**src/rtl/pipeline_pkg.sv**
```systemverilog
// Shared pipeline definitions for the IF stage.
// Contents: datapath width, instruction size, the canonical NOP word
// (addi x0,x0,0) and the fetch state encoding.
package pipeline_pkg;

  localparam int XLEN        = 32;
  localparam int INSTR_BYTES = 4;

  localparam logic [XLEN-1:0] NOP_INSTR = 32'h0000_0013;

  typedef enum logic [1:0] {
    S_REQ  = 2'd0,
    S_WAIT = 2'd1,
    S_HOLD = 2'd2
  } fetch_state_t;

endpackage

```
**src/rtl/pc_next_sel.sv**
```systemverilog
// Next-PC selection for the fetch unit.
// The priority order is: redirect, then advance by one instruction, then hold.
// Optional build macro MISALIGN_TRAP_EN: a redirect to a target that is not
// word aligned loads TRAP_VEC instead and raises misalign_o.
// Ports:
//   pc_i        current fetch PC
//   pc_plus4_i  current fetch PC + 4
//   redirect_i  taken branch/jump from EX
//   target_i    redirect target from EX
//   advance_i   the buffered word leaves this cycle, so step to the next PC
//   pc_next_o   PC to load at the next edge
//   misalign_o  (MISALIGN_TRAP_EN only) the redirect target was misaligned
module pc_next_sel
  import pipeline_pkg::*;
(
  input  logic [XLEN-1:0] pc_i,
  input  logic [XLEN-1:0] pc_plus4_i,
  input  logic            redirect_i,
  input  logic [XLEN-1:0] target_i,
  input  logic            advance_i,
  output logic [XLEN-1:0] pc_next_o
`ifdef MISALIGN_TRAP_EN
  ,
  output logic            misalign_o
`endif
);

`ifdef MISALIGN_TRAP_EN
  parameter logic [XLEN-1:0] TRAP_VEC = 32'h0000_0004;
`endif

  // Instruction fetches are always word aligned, so the low bits of a target are dropped.
  localparam logic [XLEN-1:0] ALIGN_MASK = ~(XLEN'(INSTR_BYTES - 1));

  always_comb begin
    pc_next_o = pc_i;
`ifdef MISALIGN_TRAP_EN
    misalign_o = 1'b0;
`endif
    if (redirect_i) begin
`ifdef MISALIGN_TRAP_EN
      if (target_i[1:0] != 2'b00) begin
        misalign_o = 1'b1;
        pc_next_o  = TRAP_VEC;
      end else begin
        pc_next_o  = target_i & ALIGN_MASK;
      end
`else
      pc_next_o = target_i & ALIGN_MASK;
`endif
    end else if (advance_i) begin
      pc_next_o = pc_plus4_i;
    end
  end

endmodule

```
**src/rtl/fetch_unit.sv**
```systemverilog
// IF-stage fetch unit. It owns PCF, keeps at most one instruction-memory
// request outstanding and buffers the returned word. The buffered word is
// presented to IF/ID, and a NOP is presented while no valid word is held.
// Optional build macro MISALIGN_TRAP_EN: misaligned redirects go to TRAP_VEC
// and pulse MisalignF for one cycle.
// Ports:
//   clk, reset                 clock and asynchronous active-high reset
//   StallF                     hazard unit: hold the buffered word and PC
//   PCSrcE, PCTargetE          EX redirect and its target
//   imem_req, imem_addr        request to instruction memory (address = PCF)
//   imem_gnt                   memory accepts the request this cycle
//   imem_rvalid, imem_rdata    memory response
//   PCF, PCPlus4F, InstrF      values for IF/ID
//   InstrValidF, FetchBusyF    InstrF holds a real word / its inverse
//   MisalignF                  (MISALIGN_TRAP_EN only) misaligned-redirect pulse
module fetch_unit
  import pipeline_pkg::*;
#(
  parameter logic [XLEN-1:0] RESET_PC  = 32'h0000_0000,
  parameter logic [XLEN-1:0] NOP_INSTR = pipeline_pkg::NOP_INSTR
`ifdef MISALIGN_TRAP_EN
  ,
  parameter logic [XLEN-1:0] TRAP_VEC  = 32'h0000_0004
`endif
) (
  input  logic            clk,
  input  logic            reset,
  input  logic            StallF,
  input  logic            PCSrcE,
  input  logic [XLEN-1:0] PCTargetE,
  output logic            imem_req,
  output logic [XLEN-1:0] imem_addr,
  input  logic            imem_gnt,
  input  logic            imem_rvalid,
  input  logic [XLEN-1:0] imem_rdata,
  output logic [XLEN-1:0] PCF,
  output logic [XLEN-1:0] PCPlus4F,
  output logic [XLEN-1:0] InstrF,
  output logic            InstrValidF,
  output logic            FetchBusyF
`ifdef MISALIGN_TRAP_EN
  ,
  output logic            MisalignF
`endif
);

  fetch_state_t    state_q, state_d;
  logic            drop_q, drop_d;
  logic            buf_valid_q, buf_valid_d;
  logic [XLEN-1:0] buffer_q, buffer_d;
  logic [XLEN-1:0] pcf_q, pcf_d;
  logic            req;
  logic            advance;
`ifdef MISALIGN_TRAP_EN
  logic            misalign_q, misalign_d;
`endif

  // While a stale response is still owed, a new request is held back so
  // that only one transaction is ever outstanding.
  assign req         = (state_q == S_REQ) && !drop_q;
  assign advance     = (state_q == S_HOLD) && !StallF;

  assign imem_req    = req;
  assign imem_addr   = pcf_q;
  assign PCF         = pcf_q;
  assign PCPlus4F    = pcf_q + XLEN'(INSTR_BYTES);
  assign InstrF      = buf_valid_q ? buffer_q : NOP_INSTR;
  assign InstrValidF = buf_valid_q;
  assign FetchBusyF  = !buf_valid_q;

`ifdef MISALIGN_TRAP_EN
  assign MisalignF = misalign_q;

  pc_next_sel #(.TRAP_VEC(TRAP_VEC)) u_pc_next_sel (
    .pc_i       (pcf_q),
    .pc_plus4_i (PCPlus4F),
    .redirect_i (PCSrcE),
    .target_i   (PCTargetE),
    .advance_i  (advance),
    .pc_next_o  (pcf_d),
    .misalign_o (misalign_d)
  );
`else
  pc_next_sel u_pc_next_sel (
    .pc_i       (pcf_q),
    .pc_plus4_i (PCPlus4F),
    .redirect_i (PCSrcE),
    .target_i   (PCTargetE),
    .advance_i  (advance),
    .pc_next_o  (pcf_d)
  );
`endif

  // Request / wait / hold sequencing. A redirect overrides everything, and it
  // remembers whether a response is still owed for the abandoned request.
  always_comb begin
    state_d     = state_q;
    drop_d      = drop_q;
    buf_valid_d = buf_valid_q;
    buffer_d    = buffer_q;

    case (state_q)
      S_REQ: begin
        if (drop_q) begin
          if (imem_rvalid) drop_d = 1'b0;
        end else if (imem_gnt) begin
          state_d = S_WAIT;
        end
      end
      S_WAIT: begin
        if (imem_rvalid) begin
          if (drop_q) begin
            drop_d  = 1'b0;
            state_d = S_REQ;
          end else begin
            buffer_d    = imem_rdata;
            buf_valid_d = 1'b1;
            state_d     = S_HOLD;
          end
        end
      end
      S_HOLD: begin
        if (!StallF) begin
          buf_valid_d = 1'b0;
          state_d     = S_REQ;
        end
      end
      default: state_d = S_REQ;
    endcase

    if (PCSrcE) begin
      state_d     = S_REQ;
      buf_valid_d = 1'b0;
      buffer_d    = buffer_q;
      drop_d      = ((state_q == S_WAIT) && !imem_rvalid)
                 || (req && imem_gnt)
                 || ((state_q == S_REQ) && drop_q && !imem_rvalid);
    end
  end

  always_ff @(posedge clk or posedge reset) begin
    if (reset) begin
      state_q     <= S_REQ;
      drop_q      <= 1'b0;
      buf_valid_q <= 1'b0;
      buffer_q    <= NOP_INSTR;
      pcf_q       <= RESET_PC;
    end else begin
      state_q     <= state_d;
      drop_q      <= drop_d;
      buf_valid_q <= buf_valid_d;
      buffer_q    <= buffer_d;
      pcf_q       <= pcf_d;
    end
  end

`ifdef MISALIGN_TRAP_EN
  always_ff @(posedge clk or posedge reset) begin
    if (reset) misalign_q <= 1'b0;
    else       misalign_q <= misalign_d;
  end
`endif

endmodule

```
**config.mk**
```make
export PLATFORM = asap7
export DESIGN_NAME = fetch_unit
export DESIGN_NICKNAME = d
export VERILOG_FILES = /design/src/rtl/pipeline_pkg.sv /design/src/rtl/pc_next_sel.sv /design/src/rtl/fetch_unit.sv
export SDC_FILE = /design/constraint.sdc
export NUM_CORES = 1
export LEC_CHECK = 0
export BUFFER_PORTS_ARGS = -buffer_cell BUFx2_ASAP7_75t_R
export CAP_MARGIN = 40
export CORE_MARGIN = 1.2
export CORE_UTILIZATION = 45
export CORNER = BC
export DETAILED_ROUTE_END_ITERATION = 16
export PLACE_DENSITY = 0.76
export SYNTH_ARGS = -nofsm -noshare
export SYNTH_HDL_FRONTEND = slang
export SYNTH_SLANG_ARGS = --single-unit
```
**constraint.sdc**
```tcl
# times in ps, capacitances in fF
create_clock -name clk -period 460 [get_ports clk]
set_clock_uncertainty 10 [all_clocks]
set_input_delay 23 -clock clk [delete_from_list [all_inputs] [get_ports clk]]
set_output_delay 23 -clock clk [all_outputs]
set_load 1 [all_outputs]
```
# After elaboration in Yosys (flattened, before gate mapping)
# Cells that the tools add are included.
word_totals:
  ff_bits: 68
  output_inout_bits: 131
  word_cells: 55
op_classes:
  add_sub_neg: 1
  eq_ne: 7
  n_mux: 20
  bitwise: 2
  n_reduce_logical: 20
ops:
  columns: ["operator", "count"]
  rows:
  - ["2-to-1 mux 32 bit", 3]
  - ["adder 32 x 3 -> 32 bit (second input constant)", 1]
  - ["!= test 3 bit (second input constant)", 5]
  - ["2-to-1 mux 2 bit", 6]
  - ["AND reduction 4 bit", 3]
  - ["2-to-1 mux 1 bit", 8]
  - ["logical AND 1 bit", 6]
  - ["one-hot mux 2 bit (3 select lines)", 1]
  - ["nonzero test 3 bit", 2]
  - ["zero test 1 bit", 4]
  - ["one-hot mux 1 bit (2 select lines)", 2]
  - ["equality test 2 x 1 -> 1 bit (second input constant)", 1]
  - ["equality test 2 bit (second input constant)", 1]
  - ["zero test 2 bit", 1]
  - ["logical OR 1 bit", 2]
  - ["NOT 1 bit", 2]
  - ["AND reduction 2 bit", 1]
  - ["nonzero test 2 bit", 1]

# Logic depth before layout (Yosys ltp)
# Gate-level depths: netlist of run 1.
logic_depth:
  depth_word: 6
  depth_mapped: 8
  ltp_nobuf: 5

# Cells and area by module
# Synthesis of run 1 repeated with hierarchy kept, for this count alone.
unflattened:
  cells_unflattened: 475
  area_unflattened_um2: 62.461
by_module_without_submodules:
  columns: ["mod", "n_inst", "cells_per_inst", "area_each_um2", "seq_area_each_um2"]
  rows:
  - ["fetch_unit", 1, 335, 49.616, 25.777]
  - ["pc_next_sel", 1, 140, 12.845, 0.000]

# Worst setup path after synthesis of run 1
# Ideal clock, no wire load.
synth_timing:
  path_type: "register to register"
  startpoint: "register pcf_q[2] (netlist: PCF[2])"
  endpoint: "register pcf_q[21] (netlist: PCF[21])"
  setup_ps: 5.8
  arrival_ps: 224.4
  path_slack_ps: 219.8
  path_stages_with_launch: 7
  synth_period_minus_slack_ps: 240.2
  path_cell_list: "DFFASRHQNx1 > OR5x1 > OR4x1 > BUFx2 > OR3x1 > OA211x2 > AO221x1"
synth_via:
  elab_chain_len: 3
synth_rtl:
  columns: ["item", "line_no", "text"]
  rows:
  - ["start: declaration", "fetch_unit.sv:51", "logic [XLEN-1:0] pcf_q, pcf_d;"]
  - ["start signal: assignment", "fetch_unit.sv:153", "pcf_q <= pcf_d;"]
  - ["adder 32 x 3 -> 32 bit", "fetch_unit.sv:66", "assign PCPlus4F = pcf_q + XLEN'(INSTR_BYTES);"]
  - ["2-to-1 mux 32 bit", "pc_next_sel.sv:51", "end else if (advance_i) begin"]
  - ["2-to-1 mux 32 bit", "pc_next_sel.sv:40", "if (redirect_i) begin"]
# No other way between the ends. The select of a mux whose other input is x is not followed.
# A chain may end at the register's enable or synchronous reset.

# Worst setup path after layout of run 1
layout_timing:
  startpoint: "register pcf_q[2] (netlist: PCF[2])"
  endpoint: "output PCPlus4F[16]"
layout_via:
  elab_chain_len: 1
layout_rtl:
  columns: ["item", "line_no", "text"]
  rows:
  - ["adder 32 x 3 -> 32 bit", "fetch_unit.sv:66", null]
  - ["end: declaration", "fetch_unit.sv:37", "output logic [XLEN-1:0] PCPlus4F,"]
# No other way between the ends.

==> results of run 1 <==
[cells by family after synthesis]
| family | after synthesis | share of synthesized area |
|---|---|---|
| flops | 66 | 0.416 |
| compound gates | 103 | 0.198 |
| buf+inv | 103 | 0.108 |
| simple gates | 139 | 0.215 |
| xor+xnor | 23 | 0.0618 |
| other cells | 2 | 0.00145 |
[where the power goes]
group	internal, uW	switching [uW]
Sequential	281	60.4
Combinational	166	109
Clock	57.4	86.2
Total	505	256
[final cells by class]
type | instances | area [sq um]
clock buffers | 10 | 0.991
clock inverters | 6 | 0.510
fillers | 668 | 44.4
inverters | 41 | 1.81
multi-input cells | 265 | 28.6
flip-flops and latches | 66 | 25.0
well taps | 84 | 2.45
tie cells | 72 | 3.15
repair buffers | 319 | 23.6
[metal layers]
layer,vias up,wire [um]
M1,2049,-
M4,101,248
M7,-,0
M2,2952,558
M3,506,823
M6,0,0
M5,0,85
[what timing repair did]
action	4_1_cts	5_1_grt
endpoints found under the hold margin	93	6
hold buffers	118	6
setup buffers	0	0
[state kept, by name (all words and copies together), names as in the netlist]
signal,count
InstrValidF,1
PCF,30
buffer_q,32
drop_q,1
state_q,2
[path summary, 6_finish.rpt]
kind	endpoint	slack [ps]
setup / recovery	PCPlus4F[16]	138
min in group asynchronous	PCF[15]	10
hold / removal	PCF[5]	1
setup reg to reg	PCF[21]	196
max in group asynchronous	buffer_q[4]	351
hold reg to reg	buffer_q[22]	39
[per-stage QoR]
step,hold slack [ps],std cells,utilization
2_1_floorplan,12.5,506,-
3_3_place_gp,25.5,722,0.577
3_5_place_dp,25.5,723,0.579
4_1_cts,0.0149,857,0.657
5_1_grt,0.0302,863,0.660
6_report,1.01,863,0.660
[placed cells by master (no fill, tap or decap), types with 2 or more instances in the layout]
master,count
TIELOx1,6
AO32x1,9
OR4x2,4
INVx1,40
TIEHIx1,66
OA211x2,3
OR4x1,16
AO222x2,9
BUFx2,317
AO21x1,16
XNOR2x1,2
INVx4,3
XNOR2x2,20
AO221x1,6
AO22x1,3
NAND2x1,41
DFFASRHQNx1,66
BUFx4,9
OR2x2,7
NOR3x1,4
AOI211x1,3
OR3x1,7
NOR2x1,41
AND2x2,7
INVx3,2
OR5x1,4
OA21x2,41
AND3x1,6
OAI21x1,8
AOI21x1,4
[worst max-delay path, stage by stage, from the launching register on]
cell,delay (ps)
DFFASRHQNx1,58
OR5x1,47
OR4x1,53
OR4x1,37
NAND2x1,12
OA21x2,17
BUFx2,13
==> run_results.csv, run 1 <==
group,metric,value,unit
yosys,synth-seq-cells,66,
floorplanning,die_h,14.0,um
place,routabilityCongestion,0.546,
cts,cts_root_buffer,"BUFx4",
place,dpl.hpwl,1.19,mm
cells_and_area,drive_gt1_frac,0.551,
yosys,async_flop_share,1.00,
detailed_routing,drt_first_pass_iters,5,
place,port_buffers,192,
worst_setup_path,arrival,289,ps
yosys,synth_cells,436,
yosys,netlist.area_leader.share,0.416,
place,dpl_worst_slack,191,ps
yosys,synth.most_common_cell,"DFFASRHQNx1",
hold_path,holdPathStages,4,
yosys,yosysSeqAreaShare,0.416,
timing,setup-tns-final,0,ps
detailed_routing,wirelength,1.71,mm
detailed_routing,wl_per_cell,1.99,um
yosys,syn_avg_cell_area,0.138,sq um
worst_setup_path,worstReg2RegStart,"PCF[2]",
timing,worst_pin_slew,114,ps
cts,clock_sinks,66,
yosys,synth.area.top_cells,"DFFASRHQNx1 (42%), BUFx2 (7.2%), OA21x2 (7.0%), NAND2x1 (6.0%), NOR2x1 (6.0%)",
pwr,ir_worst_vdd,3.14,mV
floorplanning,core,130,sq um
worst_setup_path,cp_max_fo,9,
floorplanning,num_io_pins,201,
detailed_routing,vias,5608,
cts,clk_path_buf_depth,2,
floorplanning,die_area,195,sq um
yosys,yosysWarnings,1,
floorplanning,initial_core_util,0.461,
cts,post_cts_resize_count,0,
yosys,synth_area,60.1,sq um
yosys,synth_cell_types,33,
worst_setup_path,cp-start-kind,"flip-flop",
status,status,"finished clean",
cells_and_area,num_antenna_cells,0,
global_routing,globalRoutem3Util,0.210,
cells_and_area,fin_nets,844,
cts,cts_buffers,9,
global_routing,busiest_layer,"M2",
worst_setup_path,r2r_cells,5,
global_routing,grt_max_degree,56,
timing,drv_slew,0,
worst_setup_path,setup.worst_path.end_class,"output port",
timing,setup_violations,0,
worst_setup_path,crit_start,"PCF[2]",
place,place_area,75.5,sq um
cells_and_area,area_growth,43.2,%
timing,slew_headroom,0.643,
worst_setup_path,critPathKind,"reg2out",
global_routing,grt_pass1_vias,5363,
worst_setup_path,crit_required,427,ps
global_routing,grt_use_total,0.105,
yosys,yosys.area.top_type,"DFFASRHQNx1",
timing,setup_ws,138,ps
pwr,power.density,8840,nW/um^2
global_routing,m4_usage,0.0462,
global_routing,grtUsagem2,0.220,
pwr,fin_total_pwr,761,uW
timing,period_minus_slack,322,ps
detailed_routing,via_per_inst,6.50,
detailed_routing,drc,0,
cts,cts.clk_slew.worst_paths,17,ps
yosys,synth_top_flop_cell,"DFFASRHQNx1",
timing,rsz0062_at_grt,"false",
cts,cts_tree,"done",
cells_and_area,design_area,86.1,sq um
run,maxCapViolations,0,
detailed_routing,drt_iter0_markers,175,
pwr,leakagePower,0.0426,uW
timing,hold_violations,0,
timing,fmax,3110,MHz
yosys,synth.top_cells.by_count,"DFFASRHQNx1 (66), BUFx2 (59)",
timing,post-route-period-util,0.700,
global_routing,overflow,0,
global_routing,grt_pass1_wl,2.66,mm
floorplanning,rows,42,
hold_path,hp-start,"PCTargetE[5]",
floorplanning,die_width,14.0,um
cts,clk_latency,47,ps
hold_path,min_path_type,"in2reg",
detailed_routing,postRouteAntennaNets,0,
cts,h-tree-depth,3,
No activity file was read; power rests on OpenSTA's default activity.
==> run 2: changes to the inputs <==
Settings changed: PLACE_DENSITY 0.76 to 0.79.
Clock period 460 ps to 285 ps, I/O delays scaled along.
==> run 2 against run 1 <==
Against the previous run: the flow now finishes with violations (negative hold slack); total power is 82% higher; critical path type unchanged; cell area is 7.2% higher; sequential power is 61% higher; register-to-register slack worse by 160 ps; sequential share of layout area is 2.0 points lower; die area stayed put; cell count is 9.0% higher.
==> run_results.csv, run 2 (synthesis results as in run 1) <==
group,metric,value,unit
detailed_routing,wl_per_cell,1.98,um
worst_setup_path,arrival,256,ps
detailed_routing,drc,0,
hold_path,min_path_type,"in2async",
pwr,swShare,0.322,
cts,cts_tree,"done",
detailed_routing,m3WireLength,898,um
detailed_routing,vias,5925,
worst_setup_path,critPathKind,"reg2out",
status,violations,"negative hold slack",
detailed_routing,dr_wl_m4,283,um
worst_setup_path,setup.worst_path.end_class,"output port",
place,port_buffers,192,
pwr,seq_power_share,0.398,
cells_and_area,drive_gt1_frac,0.593,
cts,clk_latency,47,ps
floorplanning,core,130,sq um
floorplanning,die_h,14.0,um
global_routing,grt_max_degree,35,
timing,period_minus_slack,280,ps
detailed_routing,topRoutingLayerUsed,"M5",
timing,worst_pin_slew,121,ps
cells_and_area,num_antenna_cells,0,
place,place_area,75.9,sq um
global_routing,grt_pass1_vias,5623,
place,dpl.hpwl,1.24,mm
global_routing,grt_pass1_wl,2.79,mm
status,status,"complete, but fails checks",
pwr,power_switching,446,uW
cts,cts_buffers,9,
timing,slew_headroom,0.621,
detailed_routing,wirelength_m2,580,um
worst_setup_path,crit_required,261,ps
floorplanning,die_width,14.0,um
pwr,clkPwrFrac,0.197,
cts,clk_path_buf_depth,2,
worst_setup_path,cp-start-kind,"flip-flop",
floorplanning,initial_core_util,0.461,
cts,clock_sinks,66,
floorplanning,rows,42,
floorplanning,die_area,195,sq um
cts,cts_root_buffer,"BUFx4",
pwr,internal_power,937,uW
timing,hold_violations,1,
cells_and_area,area_growth,53.5,%
cts,cts.clk_slew.worst_paths,18,ps
timing,holdWs,-1.79,ps
cells_and_area,design_area,92.3,sq um
timing,setup_violations,0,
place,place_inst,728,
pwr,fin_total_pwr,1380,uW
cells_and_area,fin_nets,922,
detailed_routing,postRouteAntennaNets,0,
timing,fmax,3570,MHz
pwr,leakagePower,0.0481,uW
timing,rsz0062_at_grt,"true",
timing,drv_slew,0,
detailed_routing,drt_first_pass_iters,4,
worst_setup_path,r2r_cells,6,
detailed_routing,via_per_inst,6.30,
floorplanning,num_io_pins,201,
cells_and_area,largest_reg_flops,32,
cells_and_area,layout_common_cells,"BUFx2 (374), DFFASRHQNx1 (66), TIEHIx1 (66)",
pwr,pwr-share-comb,0.406,
cells_and_area,final_util,0.708,
place,routabilityCongestion,0.563,
worst_setup_path,cp_max_fo,3,
detailed_routing,drt_iter0_markers,120,
cells_and_area,final_common_cell,"BUFx2",
global_routing,grt_use_total,0.111,
detailed_routing,wirelength,1.86,mm
pwr,ir_worst_vdd,5.37,mV
run,maxCapViolations,0,
cells_and_area,top_register,"buffer_q",
timing,post-route-period-util,0.983,
cts,h-tree-depth,3,
cells_and_area,instances_no_fill,941,
global_routing,overflow,0,
pwr,power.density,15000,nW/um^2
## run 2: area by class of cell
class                   instances  area, sq um
fillers                       632         38.1
clock buffers                  11         1.39
well taps                      84         2.45
clock inverters                 5        0.423
inverters                      41         1.81
tie cells                      72         3.15
flip-flops and latches         66         25.0
multi-input cells             265         28.6
repair buffers                397         29.5
## run 2: worst paths after layout
kind | startpoint | end | slack [ps]
worst min register to register | PCF[31] | PCF[31] | 50
worst min-delay path | reset | buffer_q[26] | -2
min in group clk | PCTargetE[31] | PCF[31] | 3
worst max register to register | PCF[15] | PCF[23] | 33
worst max-delay path | PCF[3] | PCPlus4F[27] | 5
max in group asynchronous | reset | PCF[5] | 184
## run 2: through the flow
stage / TNS, ps / worst slack [ps] / hold WS [ps]
3_5_place_dp: 0 / 34.0 / 17.2
2_1_floorplan: 0 / 44.8 / 3.74
4_1_cts: -10.4 / -5.41 / -23.4
3_3_place_gp: 0 / 35.3 / 16.8
5_1_grt: -7.12 / -3.70 / 0.561
6_report: 0 / 4.84 / -1.79
## run 2: power by group through the flow
stage               Combinational, uW  Sequential [uW]  Clock, uW
finish                            561              550        272
global route                      584              555        286
CTS                               538              548        276
detailed placement                407              559          0
global placement                  402              555          0
floorplan                         312              548          0
## run 2: per-layer routing
layer	GRT usage	up-vias
M1	-	2206
M2	0.226	3060
M3	0.227	559
M4	0.0515	100
M5	0.0383	0
M6	0	0
M7	0	-
## run 2: worst max-delay path, cell delays in order (launching register included)
cell and delay (ps):
DFFASRHQNx1 45, OR5x1 41, BUFx3 18, OR5x1 42, NOR3x1 21, XNOR2x2 29
BUFx3 13
## run 2: timing repair
item                                    4_1_cts  5_1_grt
endpoints found under the setup margin        8       12
hold endpoints to repair                     98       47
gates resized for setup                       1        1
setup buffers                                 7        7
pin swaps                                     2        5
hold buffers                                151       32
==> run 3: changes to the inputs <==
Settings changed: RECOVER_POWER set to 50.
==> run 3 against run 2 <==
Against the previous run: the run now ends clean; cell count is the same; total power barely moved; hold slack improved by 4.8 ps; core utilization shrank 0.089 points; cell area is 0.13% lower; register-to-register slack about the same; maximum frequency about the same.
==> run_results.csv, run 3 (synthesis results as in run 1) <==
group,metric,value,unit
status,status,"finished clean",
run,maxCapViolations,0,
timing,post-route-period-util,0.983,
cts,cts_tree,"done",
place,dpl.hpwl,1.24,mm
timing,slew_headroom,0.330,
detailed_routing,postRouteAntennaNets,0,
worst_setup_path,cp-start-kind,"flip-flop",
pwr,leakagePower,0.0479,uW
detailed_routing,drt_first_pass_iters,4,
hold_path,whs_endpoint,"PCF[31]",
cells_and_area,num_antenna_cells,0,
worst_setup_path,critPathKind,"reg2out",
timing,rsz0062_at_grt,"true",
pwr,seq_power_share,0.398,
detailed_routing,drc,0,
cts,cts_root_buffer,"BUFx4",
pwr,clkPwrFrac,0.197,
hold_path,min_path_type,"in2reg",
pwr,pwr-share-comb,0.405,
timing,period_minus_slack,280,ps
cts,clk_path_buf_depth,2,
timing,setup_ws,4.97,ps
worst_setup_path,worstReg2RegStart,"PCF[15]",
pwr,swShare,0.322,
timing,worst_pin_slew,214,ps
pwr,internal_power,936,uW
global_routing,grt_pass1_vias,5623,
place,place_inst,728,
cells_and_area,design_area,92.2,sq um
detailed_routing,wirelength,1.86,mm
global_routing,grt_max_degree,35,
place,place_area,75.9,sq um
cts,cts.clk_slew.worst_paths,18,ps
worst_setup_path,setup.worst_path.end_class,"output port",
place,routabilityCongestion,0.563,
cells_and_area,largest_reg_flops,32,
hold_path,hp-start,"PCTargetE[31]",
timing,fmax,3570,MHz
worst_setup_path,rrSetupSlack,33,ps
worst_setup_path,path_buf_inv,2,
worst_setup_path,timing.rr.end,"PCF[23]",
cells_and_area,top_register,"buffer_q",
hold_path,holdPathStages,5,
cells_and_area,regArea,25.0,sq um
cells_and_area,fillers,633,
floorplanning,die_area,195,sq um
detailed_routing,drt_iter0_markers,121,
worst_setup_path,cp_max_fo,3,
pwr,ir_worst_vdd,5.37,mV
worst_setup_path,arrival,256,ps
floorplanning,die_width,14.0,um
cts,h-tree-depth,3,
global_routing,grt_pass1_wl,2.79,mm
detailed_routing,vias,5914,
worst_setup_path,cp_top_family,"simple AND/OR/NAND/NOR gates",
floorplanning,num_io_pins,201,
worst_setup_path,crit_path_top_delay_cell,"DFFASRHQNx1",
worst_setup_path,critical-path-max-stage-delay,49,ps
worst_setup_path,r2r_cells,6,
timing,setup_violations,0,
detailed_routing,via_per_inst,6.28,
cells_and_area,area_growth,53.3,%
floorplanning,rows,42,
detailed_routing,wl_per_cell,1.98,um
place,port_buffers,192,
place,dpl_worst_slack,34.0,ps
worst_setup_path,crit_chain,"OR5x1 -> BUFx3 -> OR5x1 -> NOR3x1 -> XNOR2x2 -> BUFx3",
cts,cts_buffers,9,
global_routing,overflow,0,
pwr,power_switching,445,uW
floorplanning,initial_core_util,0.461,
cts,clk_latency,47,ps
floorplanning,die_h,14.0,um
cells_and_area,final_common_cell,"BUFx2",
timing,drv_slew,0,
timing,setup-tns-final,0,ps
pwr,power.density,15000,nW/um^2
cells_and_area,drive_gt1_frac,0.592,
cells_and_area,fin_nets,922,
cells_and_area,multi_input_area,28.6,sq um
cts,clock_sinks,66,
worst_setup_path,crit_required,261,ps
floorplanning,core,130,sq um
global_routing,grt_use_total,0.111,
cells_and_area,layout_common_cells,"BUFx2 (377), DFFASRHQNx1 (66), TIEHIx1 (66)",
timing,hold_violations,0,
cells_and_area,instances_no_fill,941,
run 3: changes by cell type in the layout (fill, tap and decap cells not counted):
cell | before | now
INVx1 | 40 | 41
INVx2 | 1 | 0
BUFx6f | 4 | 3
BUFx2 | 374 | 377
BUFx3 | 19 | 17
run 3: metrics by stage:
| step | power [uW] | hold slack [ps] | utilization |
|---|---|---|---|
| finish | 1380 | 3.01 | 0.707 |
| global route | 1420 | 0.561 | 0.707 |
| CTS | 1360 | -23.4 | 0.685 |
| detailed placement | 966 | 17.2 | 0.582 |
| global placement | 957 | 16.8 | 0.582 |
| floorplan | 860 | 3.74 | - |
run 3: how the worst max path moves through the flow:
stage	endpoint	slack, ps	depth (start not counted)	from
after CTS	PCPlus4F[27]	-5	6	PCF[6]
final	PCPlus4F[27]	5	6	PCF[6]
after global placement	PCPlus4F[22]	35	6	PCF[5]
after detailed placement	PCPlus4F[22]	34	6	PCF[3]
after floorplan	PCF[21]	45	6	PCF[2]
after global routing	PCPlus4F[27]	-4	6	PCF[6]
run 3: layer usage:
layer | share of wire | up-vias | routed length [um] | global-route usage
M1 | - | 2206 | - | -
M2 | 0.31 | 3058 | 582 | 0.226
M3 | 0.48 | 550 | 897 | 0.227
M4 | 0.15 | 100 | 281 | 0.0515
M5 | 0.053 | 0 | 99 | 0.0383
M6 | 0 | 0 | 0 | 0
M7 | 0 | - | 0 | 0
run 3: cell type report:
class | instances | share of cell area
clock buffer | 11 | 0.0150
clock inverter | 5 | 0.00459
inverter | 41 | 0.0194
multi-input combinational | 265 | 0.310
sequential | 66 | 0.271
tap | 84 | 0.0266
tie | 72 | 0.0342
timing repair buffer | 397 | 0.319
run 3: power by group through the flow:
stage	combinational [uW]	clock, uW	sequential (uW)
5_1_grt	583	286	556
2_1_floorplan	312	0	548
3_5_place_dp	407	0	559
4_1_cts	538	276	548
6_report	560	272	550
3_3_place_gp	402	0	555
run 3: worst reg2reg max path: cells and delay by family (launching register included):
family / cells / stage delay (ps)
compound gates: 1 / 31
xor+xnor: 1 / 20
buf+inv: 1 / 15
flops: 1 / 52
simple gates: 3 / 122
run 3: repair_timing:
action,in CTS,in global routing
endpoints found under the hold margin,98,47
cloned,0,0
hold buffers,151,32
gates resized for setup,1,1
setup endpoints to repair,8,12
pin swaps,2,5
setup buffers,7,7
